<file path="config.mk">
export PLATFORM = asap7
export DESIGN_NAME = fsm_rd_sequencer
export DESIGN_NICKNAME = d
export VERILOG_FILES = /design/src/rtl/fsm_rd_sequencer.sv
export SDC_FILE = /design/constraint.sdc
export NUM_CORES = 1
export LEC_CHECK = 0
export BUFFER_PORTS_ARGS = -buffer_cell BUFx4_ASAP7_75t_R
export CELL_PAD_IN_SITES_DETAIL_PLACEMENT = 0
export CELL_PAD_IN_SITES_GLOBAL_PLACEMENT = 2
export CORE_MARGIN = 1.2
export CORE_UTILIZATION = 40
export CORNER = TC
export CTS_BUF_LIST = BUFx4_ASAP7_75t_R
export DETAILED_ROUTE_END_ITERATION = 16
export PLACE_DENSITY_LB_ADDON = 0.1
export SLEW_MARGIN = 40
export SYNTH_ARGS = -nofsm -noshare
export SYNTH_HDL_FRONTEND = slang
export SYNTH_SLANG_ARGS = --single-unit
</file>
<file path="constraint.sdc">
# times in ps, capacitances in fF
create_clock -name clk -period 840 [get_ports clk]
set_input_delay 84 -clock clk [delete_from_list [all_inputs] [get_ports clk]]
set_output_delay 84 -clock clk [all_outputs]
set_load 5 [all_outputs]
</file>
<file path="src/rtl/fsm_rd_sequencer.sv">
// fsm_rd_sequencer
// Command-side sequencer for the read/delay/done FSM. It accepts a burst
// command, pulses go, paces each beat with a programmable number of wait
// states on ws, and captures read data on ds into a small output FIFO.
// Each FIFO entry is tagged with a last-beat flag.
// Optional feature: define FSM_RD_SEQ_TIMEOUT_EN to enable a CAPT watchdog
// with a sticky err output.
module fsm_rd_sequencer #(
  parameter int DATA_W     = 16,
  parameter int ADDR_W     = 8,
  parameter int LEN_W      = 4,
  parameter int WAIT_W     = 3,
  parameter int FIFO_DEPTH = 4
) (
  input  logic              clk,
  input  logic              rst_n,
  input  logic              cmd_valid,
  output logic              cmd_ready,
  input  logic [ADDR_W-1:0] cmd_addr,
  input  logic [LEN_W-1:0]  cmd_len,
  input  logic [WAIT_W-1:0] cfg_wait,
  output logic              go,
  output logic              ws,
  input  logic              rd,
  input  logic              ds,
  output logic [ADDR_W-1:0] mem_addr,
  input  logic [DATA_W-1:0] mem_rdata,
  output logic              out_valid,
  input  logic              out_ready,
  output logic [DATA_W-1:0] out_data,
  output logic              out_last,
  output logic              busy
`ifdef FSM_RD_SEQ_TIMEOUT_EN
  ,
  output logic              err
`endif
);

  localparam int PTR_W = (FIFO_DEPTH > 1) ? $clog2(FIFO_DEPTH) : 1;
  localparam int CNT_W = PTR_W + 1;

  typedef enum logic [2:0] {
    S_IDLE  = 3'd0,
    S_START = 3'd1,
    S_WAIT  = 3'd2,
    S_ISSUE = 3'd3,
    S_CAPT  = 3'd4
  } state_t;

  state_t            state_r;
  logic              cmd_ready_r, go_r, ws_r, busy_r, out_valid_r, out_last_r;
  logic [ADDR_W-1:0] mem_addr_r;
  logic [DATA_W-1:0] out_data_r;
  logic [LEN_W-1:0]  len_r, beat_r;
  logic [WAIT_W-1:0] wait_r, wcnt_r;
  logic [DATA_W-1:0] data_mem_r [0:FIFO_DEPTH-1];
  logic              last_mem_r [0:FIFO_DEPTH-1];
  logic [PTR_W-1:0]  wr_ptr_r, rd_ptr_r, head_idx_s;
  logic [CNT_W-1:0]  cnt_r, cnt_nxt_s;
  logic              accept_s, push_s, pop_s, last_s, credit_s, wait_done_s;
  logic              timeout_s, finish_s, active_nxt_s, bypass_s;

`ifdef FSM_RD_SEQ_TIMEOUT_EN
  logic [4:0] wd_r;
  logic       err_r;
  assign err = err_r;
`endif

  assign cmd_ready = cmd_ready_r;
  assign go        = go_r;
  assign ws        = ws_r;
  assign mem_addr  = mem_addr_r;
  assign out_valid = out_valid_r;
  assign out_data  = out_data_r;
  assign out_last  = out_last_r;
  assign busy      = busy_r;

  // Handshake, credit and FIFO next-state decode shared by the FSM and FIFO
  always_comb begin
    accept_s    = cmd_valid & cmd_ready_r;
    push_s      = (state_r == S_CAPT) & ds;
    pop_s       = out_valid_r & out_ready;
    last_s      = (beat_r == len_r);
    // Only one beat can be outstanding, and none is while in WAIT.
    credit_s    = (cnt_r < CNT_W'(FIFO_DEPTH));
    // The rd cycle that takes the counter to zero already completes the wait.
    wait_done_s = (wcnt_r == {WAIT_W{1'b0}}) | ((wcnt_r == WAIT_W'(1)) & rd);
`ifdef FSM_RD_SEQ_TIMEOUT_EN
    timeout_s   = (state_r == S_CAPT) & ~ds & (wd_r == 5'd15);
`else
    timeout_s   = 1'b0;
`endif
    finish_s    = (push_s & last_s) | timeout_s;
    if (accept_s) begin
      active_nxt_s = 1'b1;
    end else if (finish_s) begin
      active_nxt_s = 1'b0;
    end else begin
      active_nxt_s = (state_r != S_IDLE);
    end
    case ({push_s, pop_s})
      2'b10:   cnt_nxt_s = cnt_r + CNT_W'(1);
      2'b01:   cnt_nxt_s = cnt_r - CNT_W'(1);
      default: cnt_nxt_s = cnt_r;
    endcase
    if (pop_s) begin
      head_idx_s = rd_ptr_r + PTR_W'(1);
    end else begin
      head_idx_s = rd_ptr_r;
    end
    // New data becomes the head when the FIFO is (or is becoming) empty.
    bypass_s = push_s & ((cnt_r == {CNT_W{1'b0}}) | ((cnt_r == CNT_W'(1)) & pop_s));
  end

  // Burst sequencing FSM with registered go/ws/cmd_ready/mem_addr
  always_ff @(posedge clk or negedge rst_n) begin
    if (!rst_n) begin
      state_r     <= S_IDLE;
      cmd_ready_r <= 1'b0;
      go_r        <= 1'b0;
      ws_r        <= 1'b1;
      mem_addr_r  <= {ADDR_W{1'b0}};
      len_r       <= {LEN_W{1'b0}};
      beat_r      <= {LEN_W{1'b0}};
      wait_r      <= {WAIT_W{1'b0}};
      wcnt_r      <= {WAIT_W{1'b0}};
`ifdef FSM_RD_SEQ_TIMEOUT_EN
      wd_r        <= 5'd0;
      err_r       <= 1'b0;
`endif
    end else begin
      case (state_r)
        S_IDLE: begin
          ws_r <= 1'b1;
          if (accept_s) begin
            state_r     <= S_START;
            cmd_ready_r <= 1'b0;
            go_r        <= 1'b1;
            mem_addr_r  <= cmd_addr;
            len_r       <= cmd_len;
            wait_r      <= cfg_wait;
            beat_r      <= {LEN_W{1'b0}};
          end else begin
            cmd_ready_r <= 1'b1;
            go_r        <= 1'b0;
          end
        end
        S_START: begin
          go_r    <= 1'b0;
          wcnt_r  <= wait_r;
          state_r <= S_WAIT;
        end
        S_WAIT: begin
          if (wait_done_s && credit_s) begin
            state_r <= S_ISSUE;
            ws_r    <= 1'b0;
          end else if (rd && (wcnt_r != {WAIT_W{1'b0}})) begin
            wcnt_r <= wcnt_r - WAIT_W'(1);
          end
        end
        S_ISSUE: begin
          if (rd) begin
            state_r <= S_CAPT;
            ws_r    <= 1'b1;
`ifdef FSM_RD_SEQ_TIMEOUT_EN
            wd_r    <= 5'd0;
`endif
          end
        end
        S_CAPT: begin
          if (ds) begin
            beat_r     <= beat_r + LEN_W'(1);
            mem_addr_r <= mem_addr_r + ADDR_W'(1);
            wcnt_r     <= wait_r;
            if (last_s) begin
              state_r     <= S_IDLE;
              cmd_ready_r <= 1'b1;
            end else begin
              state_r <= S_WAIT;
            end
          end else if (timeout_s) begin
            // Abandon the burst; the pending beat is never pushed.
            state_r     <= S_IDLE;
            cmd_ready_r <= 1'b1;
`ifdef FSM_RD_SEQ_TIMEOUT_EN
            err_r       <= 1'b1;
`endif
          end else begin
`ifdef FSM_RD_SEQ_TIMEOUT_EN
            wd_r <= wd_r + 5'd1;
`endif
          end
        end
        default: begin
          state_r     <= S_IDLE;
          cmd_ready_r <= 1'b0;
          go_r        <= 1'b0;
          ws_r        <= 1'b1;
        end
      endcase
    end
  end

  // Output FIFO storage, pointers and registered head/valid/busy
  always_ff @(posedge clk or negedge rst_n) begin
    if (!rst_n) begin
      for (int i = 0; i < FIFO_DEPTH; i++) begin
        data_mem_r[i] <= {DATA_W{1'b0}};
        last_mem_r[i] <= 1'b0;
      end
      wr_ptr_r    <= {PTR_W{1'b0}};
      rd_ptr_r    <= {PTR_W{1'b0}};
      cnt_r       <= {CNT_W{1'b0}};
      out_valid_r <= 1'b0;
      out_data_r  <= {DATA_W{1'b0}};
      out_last_r  <= 1'b0;
      busy_r      <= 1'b0;
    end else begin
      if (push_s) begin
        data_mem_r[wr_ptr_r] <= mem_rdata;
        last_mem_r[wr_ptr_r] <= last_s;
        wr_ptr_r             <= wr_ptr_r + PTR_W'(1);
      end
      rd_ptr_r    <= head_idx_s;
      cnt_r       <= cnt_nxt_s;
      out_valid_r <= (cnt_nxt_s != {CNT_W{1'b0}});
      busy_r      <= active_nxt_s | (cnt_nxt_s != {CNT_W{1'b0}});
      if (bypass_s) begin
        out_data_r <= mem_rdata;
        out_last_r <= last_s;
      end else begin
        out_data_r <= data_mem_r[head_idx_s];
        out_last_r <= last_mem_r[head_idx_s];
      end
    end
  end

endmodule

</file>
* Word level (Yosys, flattened, before mapping)
Cells that the tools add are included.
W data, S select, Z words.
** Word-level totals
- Bits in registers :: 122
- Output and inout bits :: 30
- Logic and storage cells :: 128
** Operators by class
- $add $sub $neg :: 7
- $lt $le $gt $ge :: 4
- Equality and inequality tests :: 16
- Mux-type cells :: 43
- Bitwise operators :: 14
- Reduce and logical (&&, ||, !) cells :: 20
** Operator list (number)
- $bwmux W64 :: 1
- $mux W16 :: 4
- $bmux W16 S2 :: 1
- $demux W16 S2 :: 1
- $mux W3 :: 7
- $mux W8 :: 2
- $pmux W8 S2 :: 1
- $pmux W3 S5 :: 1
- $ne A2 B2 Y1 const B :: 7
- $mux W1 :: 12
- $reduce_bool A3 Y1 :: 4
- $eq A3 B1 Y1 const B :: 3
- $logic_not A3 Y1 :: 3
- $pmux W3 S3 :: 1
- $reduce_and A3 Y1 :: 3
- $add A8 B1 Y8 const B :: 1
- $mux W4 :: 2
- $pmux W4 S2 :: 1
- $reduce_and A4 Y1 :: 2
- $and A1 B1 Y1 :: 7
- $eq A3 B2 Y1 const B :: 2
- $ge A3 B3 Y1 const B :: 2
- $not A2 Y3 :: 2
- $pmux W1 S3 :: 2
- 23 further kinds :: 32

* Longest topological paths before layout
Gate-level depths: netlist of the first run.
- Word-level depth :: 7
- Gate-level depth with buffers :: 9
- Gate-level depth less buffers :: 6

* Worst setup path after synthesis of the first run
OpenSTA, ideal clock, no wires.
- Path type :: input -> register
- From :: input out_ready
- To :: register out_data_r[10] (netlist: out_data[10])
- Library setup time :: 19.2 ps
- Arrival time :: 283.1 ps
- Required time :: 820.8 ps
- Slack :: 537.7 ps
- Stages on the path :: 8
- Cell sequence :: INVx1 > OR3x1 > BUFx3 > XNOR2x2 > INVx4 > BUFx6f > AOI211x1 > OA31x2
** Between the ends
- Word-level cells in the longest chain between the ends :: 7
- Elaborated cells between the ends (all ways) :: 10
** RTL lines
- from (decl) :: RTL line 29 : input logic out_ready,
- $and A1 B1 Y1 :: RTL line 82 : pop_s = out_valid_r & out_ready;
- $mux W2 :: RTL line 106 : if (pop_s) begin
- via head_idx_s[1] :: RTL line 58 : logic [PTR_W-1:0] wr_ptr_r, rd_ptr_r, head_idx_s;
- $not A2 Y3 (not written as such) :: RTL line 232 : out_data_r <= data_mem_r[head_idx_s];
- $bmux W16 S2 :: RTL line 232
- $mux W16 (not written as such) (2 in a row) :: RTL line 232
- $mux W16 :: RTL line 228 : if (bypass_s) begin
- to (signal assigned) :: RTL line 215 : out_data_r <= {DATA_W{1'b0}};
- to (signal assigned) :: RTL line 229 : out_data_r <= mem_rdata;
- to (signal assigned) :: RTL line 232
- to (decl) :: RTL line 53 : logic [DATA_W-1:0] out_data_r;
The timed path passes the listed nets, and every way through them passes these cells. The select of a mux whose other input is x is not followed.
A chain may end at the register's enable or synchronous reset.

* Final worst setup path of the first run
- From :: register out_valid_r (netlist: out_valid)
- To :: register out_data_r[5] (netlist: out_data[5])
** Between the ends
- Word-level cells in the longest chain between the ends :: 7
- Elaborated cells between the ends (all ways) :: 10
** RTL lines
- from (decl) :: RTL line 51 : logic cmd_ready_r, go_r, ws_r, busy_r, out_valid_r, out_last_r;
- from (signal assigned) :: RTL line 226 : out_valid_r <= (cnt_nxt_s != {CNT_W{1'b0}});
- $and A1 B1 Y1 (*) :: RTL line 82
- $mux W2 :: RTL line 106
- $not A2 Y3 (not written as such) :: RTL line 232
- $bmux W16 S2 :: RTL line 232
- $mux W16 (not written as such) (2 in a row) :: RTL line 232
- $mux W16 (*) :: RTL line 228
Every way passes the cells marked *; elsewhere a longest branch is shown, timed or not. The select of a mux whose other input is x is not followed.

==> out/qor.csv, run 1 <==
metric,value,unit
status,"complete, no violations",
slew_headroom,0.4073,
clk_pin_slew,22,ps
multiInputGateArea,42.44,µm²
cts_buffer_depth,2,
grt_first_pass_wirelength,3109,µm
switching_share,0.3894,
cts-root-buf,BUFx4,
avgViaCountPerCell,6.740,
overflow,0,
clkPwrFrac,0.115,
clock_latency,73,ps
dieHeight,17.74,µm
initial_utilization,0.4075,
numCtsBuffers,17,
synth_cell_types,37,
slew_viol_final,0,
worstPathArrival,466,ps
ios,67,
drive_gt1_frac,0.2794,
cts_resized,0,
worst_pin_slew,189.7,ps
worst-setup-path-type,reg2reg,
ys_async_sr_fraction,1.000,
rr_worst_depth,6,
worstPathMaxFanout,19,
crit_start,out_valid,
period_needed,400.2,ps
postCtsHoldBufs,0,
m2_length,775,µm
synth_seq_cells,122,
hold_violations,0,
ant_nets,0,
fin_cells,903,
place_worst_setup_slack,401.1,ps
dp_cells,870,
drt_first_pass_iters,2,
synth_ff_type,DFFASRHQNx1,
hp-class,in2async,
regArea,46.25,µm²
crit_required,906,ps
synth_cells,601,
worst_ir_drop_vdd,2.171,mV
vias,6086,
routed-wl-m4,102,µm
grt_max_degree,64,
finClkSkew,5.336,ps
routabilityCongestion,0.5257,
routedWlPerCell,2.155,µm
die_w,17.74,µm
seq_power_share,0.398,
fmax,2499,MHz
cap_violations,0,
powerDensity,8597,mW/mm²
finalPower,949.3,µW
leakage,73.66,nW
synth.yosys.seq_area_share,0.4912,
fillers,1157,
portBuffers,66,
r2r_start,out_valid,
start_kind,flip-flop,
p_int,579.5,µW
drc,0,
p_switching,369.7,µW
htreeDepth,4,
synth.area.top_cells,"DFFASRHQNx1 (49%), AO21x1 (6.8%), AOI211x1 (6.3%)",
grt_pass1_vias,5898,
wl_m3,1032,µm
synth_top_area_cell,DFFASRHQNx1,
cts_setup_buffers,0,
period_share,0.4764,
diodes,0,
core-area,231.1,µm²
hold_slack,31.16,ps
grt_util_all_layers,0.07591,
crit_path_end_kind,flip-flop,
wl,1946,µm
yosysMostFrequentCell,DFFASRHQNx1,
dp_hpwl,1292,µm
rows,56,
synth.top_cell.area_share,0.4912,
syn2layout_area_growth,17.26,%
die-area,314.8,µm²
final.setup.tns,0,ps
syn_area,94.16,µm²
rsz0062_at_grt,no,
drtIter0Drc,137,
fin_nets,816,
synthTopCellsByCount,"DFFASRHQNx1 (122), AO21x1 (73), NOR2x1 (60)",
setup_slack,439.8,ps
syn_avg_cell_area,0.1567,µm²
setup-violations-final,0,
p_comb_frac,0.487,
cts_sinks,122,
cts_tree,done,
yosys_warnings,1,
-- layout by cell type (no fill, tap or decap), types with 2 or more instances in the layout --
cell type and n:
DFFASRHQNx1 122, TIEHIx1 122, BUFx4 86, AO21x1 73, NOR2x1 60, INVx1 48, OA21x2 42, AOI211x1 34
AND3x1 31, NAND2x1 30, OR2x2 19, OA31x2 17, OR3x1 15, AND2x2 13, INVx2 10, XNOR2x2 10
OAI21x1 7, AOI21x1 6, BUFx3 5, AND4x1 4, AO32x1 4, OA211x2 3, XOR2x2 3, AOI22x1 3
NAND2x2 2, INVx4 2, OR4x1 2, OR5x1 2, AO22x1 2, OA22x2 2, OAI22x1 2, INVx3 2
BUFx16f 2
-- state kept, by name, summed over array words and instances (netlist names), 2 cells and up --
signal	count
len_r	4
rd_ptr_r	2
wait_r	3
data_mem_r	64
wr_ptr_r	2
state_r	3
beat_r	4
mem_addr	8
wcnt_r	3
out_data	16
cnt_r	3
last_mem_r	4
-- critical path: stages, from the launching register on --
cell and delay, ps:
DFFASRHQNx1 71, INVx2 24, AO21x1 77, NAND2x2 59, INVx2 78, AOI211x1 45
OA31x2 33
-- power by group through the flow --
stage	registers [mW]	logic [mW]	clock network (mW)
finish	0.377	0.463	0.109
global route	0.384	0.486	0.117
CTS	0.378	0.464	0.112
detailed placement	0.383	0.463	0
global placement	0.383	0.459	0
floorplan	0.368	0.403	0
-- worst paths after layout --
path,to,slack (ps)
worst max-delay path,out_data[5],440
worst min-delay path,data_mem_r[54],31
worst max register to register,out_data[5],440
worst min register to register,cmd_ready,59
max in group asynchronous,data_mem_r[26],642
min in group clk,len_r[3],36
-- cells by family after synthesis --
kind of cell	synth area share
AND/OR/NAND/NOR	0.1716
XOR/XNOR	0.02214
buffers and inverters	0.05760
other	0.0004645
AO/OA/AOI/OAI	0.2570
flip-flops	0.4912
-- area by class of cell --
cell class / count / area share
clock inverter: 11 / 0.006338
timing repair buffer: 75 / 0.07315
inverter: 51 / 0.02086
tap: 112 / 0.02958
clock buffer: 20 / 0.01849
tie: 122 / 0.04833
multi-input combinational: 390 / 0.3844
sequential: 122 / 0.4189
-- per-stage QoR --
step           cell area [µm²]    util
2_1_floorplan            99.45       -
3_3_place_gp             106.8  0.4621
3_5_place_dp             107.0  0.4632
4_1_cts                  109.8  0.4751
5_1_grt                  110.4  0.4779
6_report                 110.4  0.4779
-- routing by layer --
layer,share of wire,track usage
M6,0,0
M4,0.052,0.02261
M5,0.018,0.01430
M7,0,0
M3,0.53,0.1639
M2,0.40,0.1674
Note: power is estimated with default switching activity, not from simulation.
==> run 2: changes to the inputs <==
- clock period: 840 -> 405 ps (I/O delays scaled with it)
==> out/qor.csv, run 2 (synthesized netlist as in run 1, its figures left out) <==
metric,value,unit,change
fin_nets,854,,+4.7%
grt_first_pass_wirelength,3270,µm,+5.2%
placed_cell_area,108.6,µm²,+1.5%
finClkSkew,5.962,ps,+0.6262 ps
final_cell_mix,"DFFASRHQNx1 (122), TIEHIx1 (122), BUFx4 (83)",,
drtIter0Drc,147,,+7.3%
clock_latency,75,ps,+2 ps
drt_first_pass_iters,4,,+2
overflow,0,,unchanged
worstPathArrival,407,ps,-59 ps
worst_ir_drop_vdd,5.130,mV,+140%
core-area,231.1,µm²,unchanged
cap_violations,0,,unchanged
place_worst_setup_slack,70.65,ps,-330.4 ps
fmax,2942,MHz,+18%
syn2layout_area_growth,20.56,%,
cts-root-buf,BUFx4,,
die_w,17.74,µm,unchanged
reg2reg_slack,65,ps,-375 ps
max_flop_register,data_mem_r,,
r2r_start,state_r[1],,
ant_nets,0,,unchanged
fillers,1186,,+2.5%
routedWlPerCell,2.165,µm,+0.44%
crit_required,472,ps,-434 ps
numCtsBuffers,17,,unchanged
rr_worst_depth,6,,unchanged
crit_path_end_kind,flip-flop,,
portBuffers,66,,unchanged
cts_resized,0,,unchanged
clk_pin_slew,23,ps,about the same
postCtsHoldBufs,28,,+28
powerDensity,17570,mW/mm²,+100%
ios,67,,unchanged
setup-violations-final,0,,unchanged
diodes,0,,unchanged
hold_violations,0,,unchanged
fin_cells,942,,+4.3%
cts_setup_buffers,0,,unchanged
slew_viol_final,0,,unchanged
routed-wl-m4,130,µm,+27%
avgViaCountPerCell,6.916,,+2.6%
highest-signal-layer,M5,,
rows,56,,unchanged
die-area,314.8,µm²,unchanged
fin_util,0.4913,,+0.01344
regArea,46.25,µm²,unchanged
cts_tree,done,,
worstPathMaxFanout,14,,-5
status,"complete, no violations",,
grt_pass1_vias,6233,,+5.7%
worst-setup-path-type,reg2reg,,
grt_util_all_layers,0.08001,,+0.004097
final_cell_area,113.5,µm²,+2.8%
worst_pin_slew,173.8,ps,-15.89 ps
cts_sinks,122,,unchanged
routabilityCongestion,0.5432,,+3.3%
dieHeight,17.74,µm,unchanged
wl,2039,µm,+4.8%
htreeDepth,4,,unchanged
hp-class,in2reg,,
initial_utilization,0.4075,,unchanged
rsz0062_at_grt,no,,
rr_endpoint,data_mem_r[17],,
final.setup.tns,0,ps,unchanged
start_kind,flip-flop,,
m2_length,802,µm,+3.5%
drive_gt1_frac,0.3133,,+0.03386
vias,6515,,+7.0%
finalPower,1.995,mW,+110%
dp_hpwl,1339,µm,+3.6%
largest_reg_flops,64,,unchanged
setup_slack,65.11,ps,-374.7 ps
cts_buffer_depth,2,,unchanged
hold_slack,6.250,ps,-24.91 ps
multiInputGateArea,42.44,µm²,unchanged
leakage,77.38,nW,+5.1%
dp_cells,881,,+1.3%
slew_headroom,0.4570,,+0.04966
wl_m3,1044,µm,+1.2%
grt_max_degree,35,,-45%
drc,0,,unchanged
period_share,0.8392,,+0.3628
crit_start,state_r[1],,
period_needed,339.9,ps,-60.30 ps
critical_path.endpoint,data_mem_r[17],,
run 2: cell types whose count changed in the layout (fill, tap and decap cells not counted):
cell / previous run / this run
BUFx2: 0 / 29
BUFx3: 5 / 12
BUFx4: 86 / 83
BUFx4f: 1 / 0
BUFx6f: 1 / 4
INVx3: 2 / 3
INVx4: 2 / 4
INVx6: 0 / 1
run 2: power breakdown:
| group | total [mW] | switching, mW | leakage, nW | internal, mW |
|---|---|---|---|---|
| clock | 0.231 | 0.143 | 3.13 | 0.0876 |
| combinational | 0.993 | 0.501 | 51.0 | 0.492 |
| sequential | 0.771 | 0.141 | 23.2 | 0.629 |
| total | 1.99 | 0.785 | 77.4 | 1.21 |
run 2: layout make-up:
type / count / share of cell area
Multi-Input combinational cell: 390 / 0.3739
Timing Repair Buffer: 113 / 0.09800
Inverter: 51 / 0.02029
Tap cell: 112 / 0.02877
Clock inverter: 15 / 0.009376
Tie cell: 122 / 0.04701
Clock buffer: 17 / 0.01528
Sequential cell: 122 / 0.4074
run 2: critical path: stages, from the launching register on:
cell and delay, ps:
DFFASRHQNx1 82, AND2x2 34, AND3x1 55, AND3x1 76, BUFx6f 42, NOR2x1 13
AO21x1 23
run 2: how the worst min path moves through the flow:
stage                     end  cells after the start        from
2_1_floorplan              ws                      0       rst_n
3_3_place_gp        cmd_ready                      1   cmd_ready
3_5_place_dp   data_mem_r[58]                      1       rst_n
4_1_cts        data_mem_r[40]                      3       rst_n
5_1_grt              len_r[0]                      3  cmd_len[0]
6_report           state_r[2]                      3          ds
run 2: per-layer routing:
layer | GRT usage | vias up
M1 | - | 2371
M2 | 0.1795 | 3752
M3 | 0.1669 | 338
M4 | 0.02029 | 54
M5 | 0.02329 | 0
M6 | 0 | 0
M7 | 0 | -
==> run 3: changes to the inputs <==
- CORE_UTILIZATION: 40 -> 39
- clock period: 405 -> 280 ps (I/O delays scaled with it)
==> out/qor.csv, run 3 (synthesized netlist as in run 1, its figures left out) <==
metric,value,unit,change
crit_required,345,ps,-127 ps
multiInputGateArea,42.66,µm²,+0.52%
cts_tree,done,,
hold_violations,0,,unchanged
seq_power_share,0.375,,-0.011
setup-violations-final,0,,unchanged
finClkSkew,5.924,ps,-0.03814 ps
powerDensity,24820,mW/mm²,+41%
fin_nets,918,,+7.5%
largest_reg_flops,64,,unchanged
hp-class,in2reg,,
rsz0062_at_grt,yes,,
ios,67,,unchanged
worst_ir_drop_vdd,7.583,mV,+48%
final_cell_area,118.8,µm²,+4.7%
cts-root-buf,BUFx4,,
reg2reg_slack,5,ps,-60 ps
dp_hpwl,1391,µm,+3.8%
grt_util_all_layers,0.07961,,-0.0004060
grt_max_degree,49,,+40%
placed_cell_area,110.5,µm²,+1.7%
fmax,3632,MHz,+23%
worstPathMaxFanout,4,,-10
status,"complete, no violations",,
period_needed,275.3,ps,-64.58 ps
diodes,0,,unchanged
slew_headroom,0.5160,,+0.05898
leakage,85.11,nW,+10%
core-area,233.5,µm²,+1.1%
drt_first_pass_iters,4,,unchanged
htreeDepth,4,,unchanged
clock_latency,74,ps,about the same
routedWlPerCell,2.084,µm,-3.7%
start_kind,flip-flop,,
path_cells,"NAND2x2, OR3x2, BUFx6f, OR5x1, OA211x2, AO21x2",,
dieHeight,17.94,µm,+1.1%
overflow,0,,unchanged
initial_utilization,0.4032,,-0.004274
die-area,321.8,µm²,+2.2%
worst_pin_slew,154.9,ps,-18.88 ps
switching_share,0.3847,,-0.009061
final_cell_mix,"DFFASRHQNx1 (122), TIEHIx1 (122), BUFx4 (86)",,
wl,2094,µm,+2.7%
max_flop_register,data_mem_r,,
numCtsBuffers,17,,unchanged
p_switching,1.135,mW,+44%
rows,56,,unchanged
clkPwrFrac,0.111,,-0.005
wl_m3,1080,µm,+3.4%
cts_sinks,122,,unchanged
cts_buffer_depth,2,,unchanged
ant_nets,0,,unchanged
worstPathArrival,341,ps,-66 ps
slew_viol_final,0,,unchanged
period_share,0.9832,,+0.1440
avgViaCountPerCell,6.598,,-4.6%
grt_first_pass_wirelength,3266,µm,-0.12%
drtIter0Drc,125,,-15%
p_int,1.815,mW,+50%
syn2layout_area_growth,26.20,%,
drive_gt1_frac,0.3662,,+0.05293
routed-wl-m4,159,µm,+22%
worst-setup-path-type,reg2reg,,
regArea,46.25,µm²,unchanged
crit_path_end_kind,flip-flop,,
vias,6631,,+1.8%
p_comb_frac,0.513,,+0.015
clk_pin_slew,24,ps,about the same
final.setup.tns,0,ps,unchanged
fillers,1255,,+5.8%
portBuffers,66,,unchanged
cpPeakStageDelay,76,ps,-6 ps
cap_violations,0,,unchanged
drc,0,,unchanged
m2_length,807,µm,+0.62%
cpMaxStageDelayCell,DFFASRHQNx1,,
die_w,17.94,µm,+1.1%
grt_pass1_vias,6255,,+0.35%
routabilityCongestion,0.5281,,-2.8%
[run 3: power groups by stage]
stage | clock network [mW] | logic, mW | registers (mW)
4_1_cts | 0.334 | 1.52 | 1.11
2_1_floorplan | 0 | 1.21 | 1.10
3_3_place_gp | 0 | 1.49 | 1.12
5_1_grt | 0.353 | 1.59 | 1.12
3_5_place_dp | 0 | 1.50 | 1.12
6_report | 0.328 | 1.51 | 1.11
[run 3: area by class of cell]
| type | count | share of cell area |
|---|---|---|
| clock buffer | 20 | 0.01718 |
| inverter | 51 | 0.01951 |
| timing repair buffer | 177 | 0.1367 |
| tap | 112 | 0.02748 |
| clock inverter | 11 | 0.006012 |
| tie | 122 | 0.04491 |
| sequential | 122 | 0.3892 |
| multi-input combinational | 390 | 0.3590 |
[run 3: routing by layer]
layer,up-vias,part of all wire,track usage
M7,-,0,0
M6,0,0,0
M5,0,0.022,0.01664
M4,43,0.076,0.02140
M3,306,0.52,0.1713
M2,3784,0.39,0.1771
M1,2498,-,-
[run 3: worst max-delay path, delay by kind of cell, from the launching register on]
kind                   cells  cell delay [ps]
AOI/OAI and AO/OA          2               64
buffers and inverters      1               23
DFF                        1               76
and+or+nand+nor            3              102
[run 3: path summary, 6_finish.rpt]
kind / endpoint / cells past startpoint / start
setup / recovery: busy / 6 / state_r[1]
hold / removal: data_mem_r[29] / 3 / mem_rdata[13]
setup reg to reg: busy / 6 / state_r[1]
hold reg to reg: cmd_ready / 1 / cmd_ready
max in group asynchronous: data_mem_r[61] / 4 / rst_n
min in group asynchronous: data_mem_r[63] / 3 / rst_n
[run 3: stage by stage]
step	setup slack [ps]	cells	util	power, mW	hold slack [ps]
floorplan	-6.227	722	-	2.317	1.332
global placement	10.16	901	0.4732	2.605	54.48
detailed placement	6.706	901	0.4732	2.620	54.22
CTS	0.4396	993	0.5041	2.958	0.03709
global route	-1.004	1005	0.5089	3.069	1.056
finish	4.699	1005	0.5089	2.949	5.726
[run 3: timing repair]
| action | in CTS | in global routing |
|---|---|---|
| endpoints found under the hold margin | 131 | 18 |
| setup buffers | 0 | 2 |
| gates resized for setup | 0 | 8 |
| hold buffers | 61 | 9 |
| endpoints found under the setup margin | 0 | 33 |
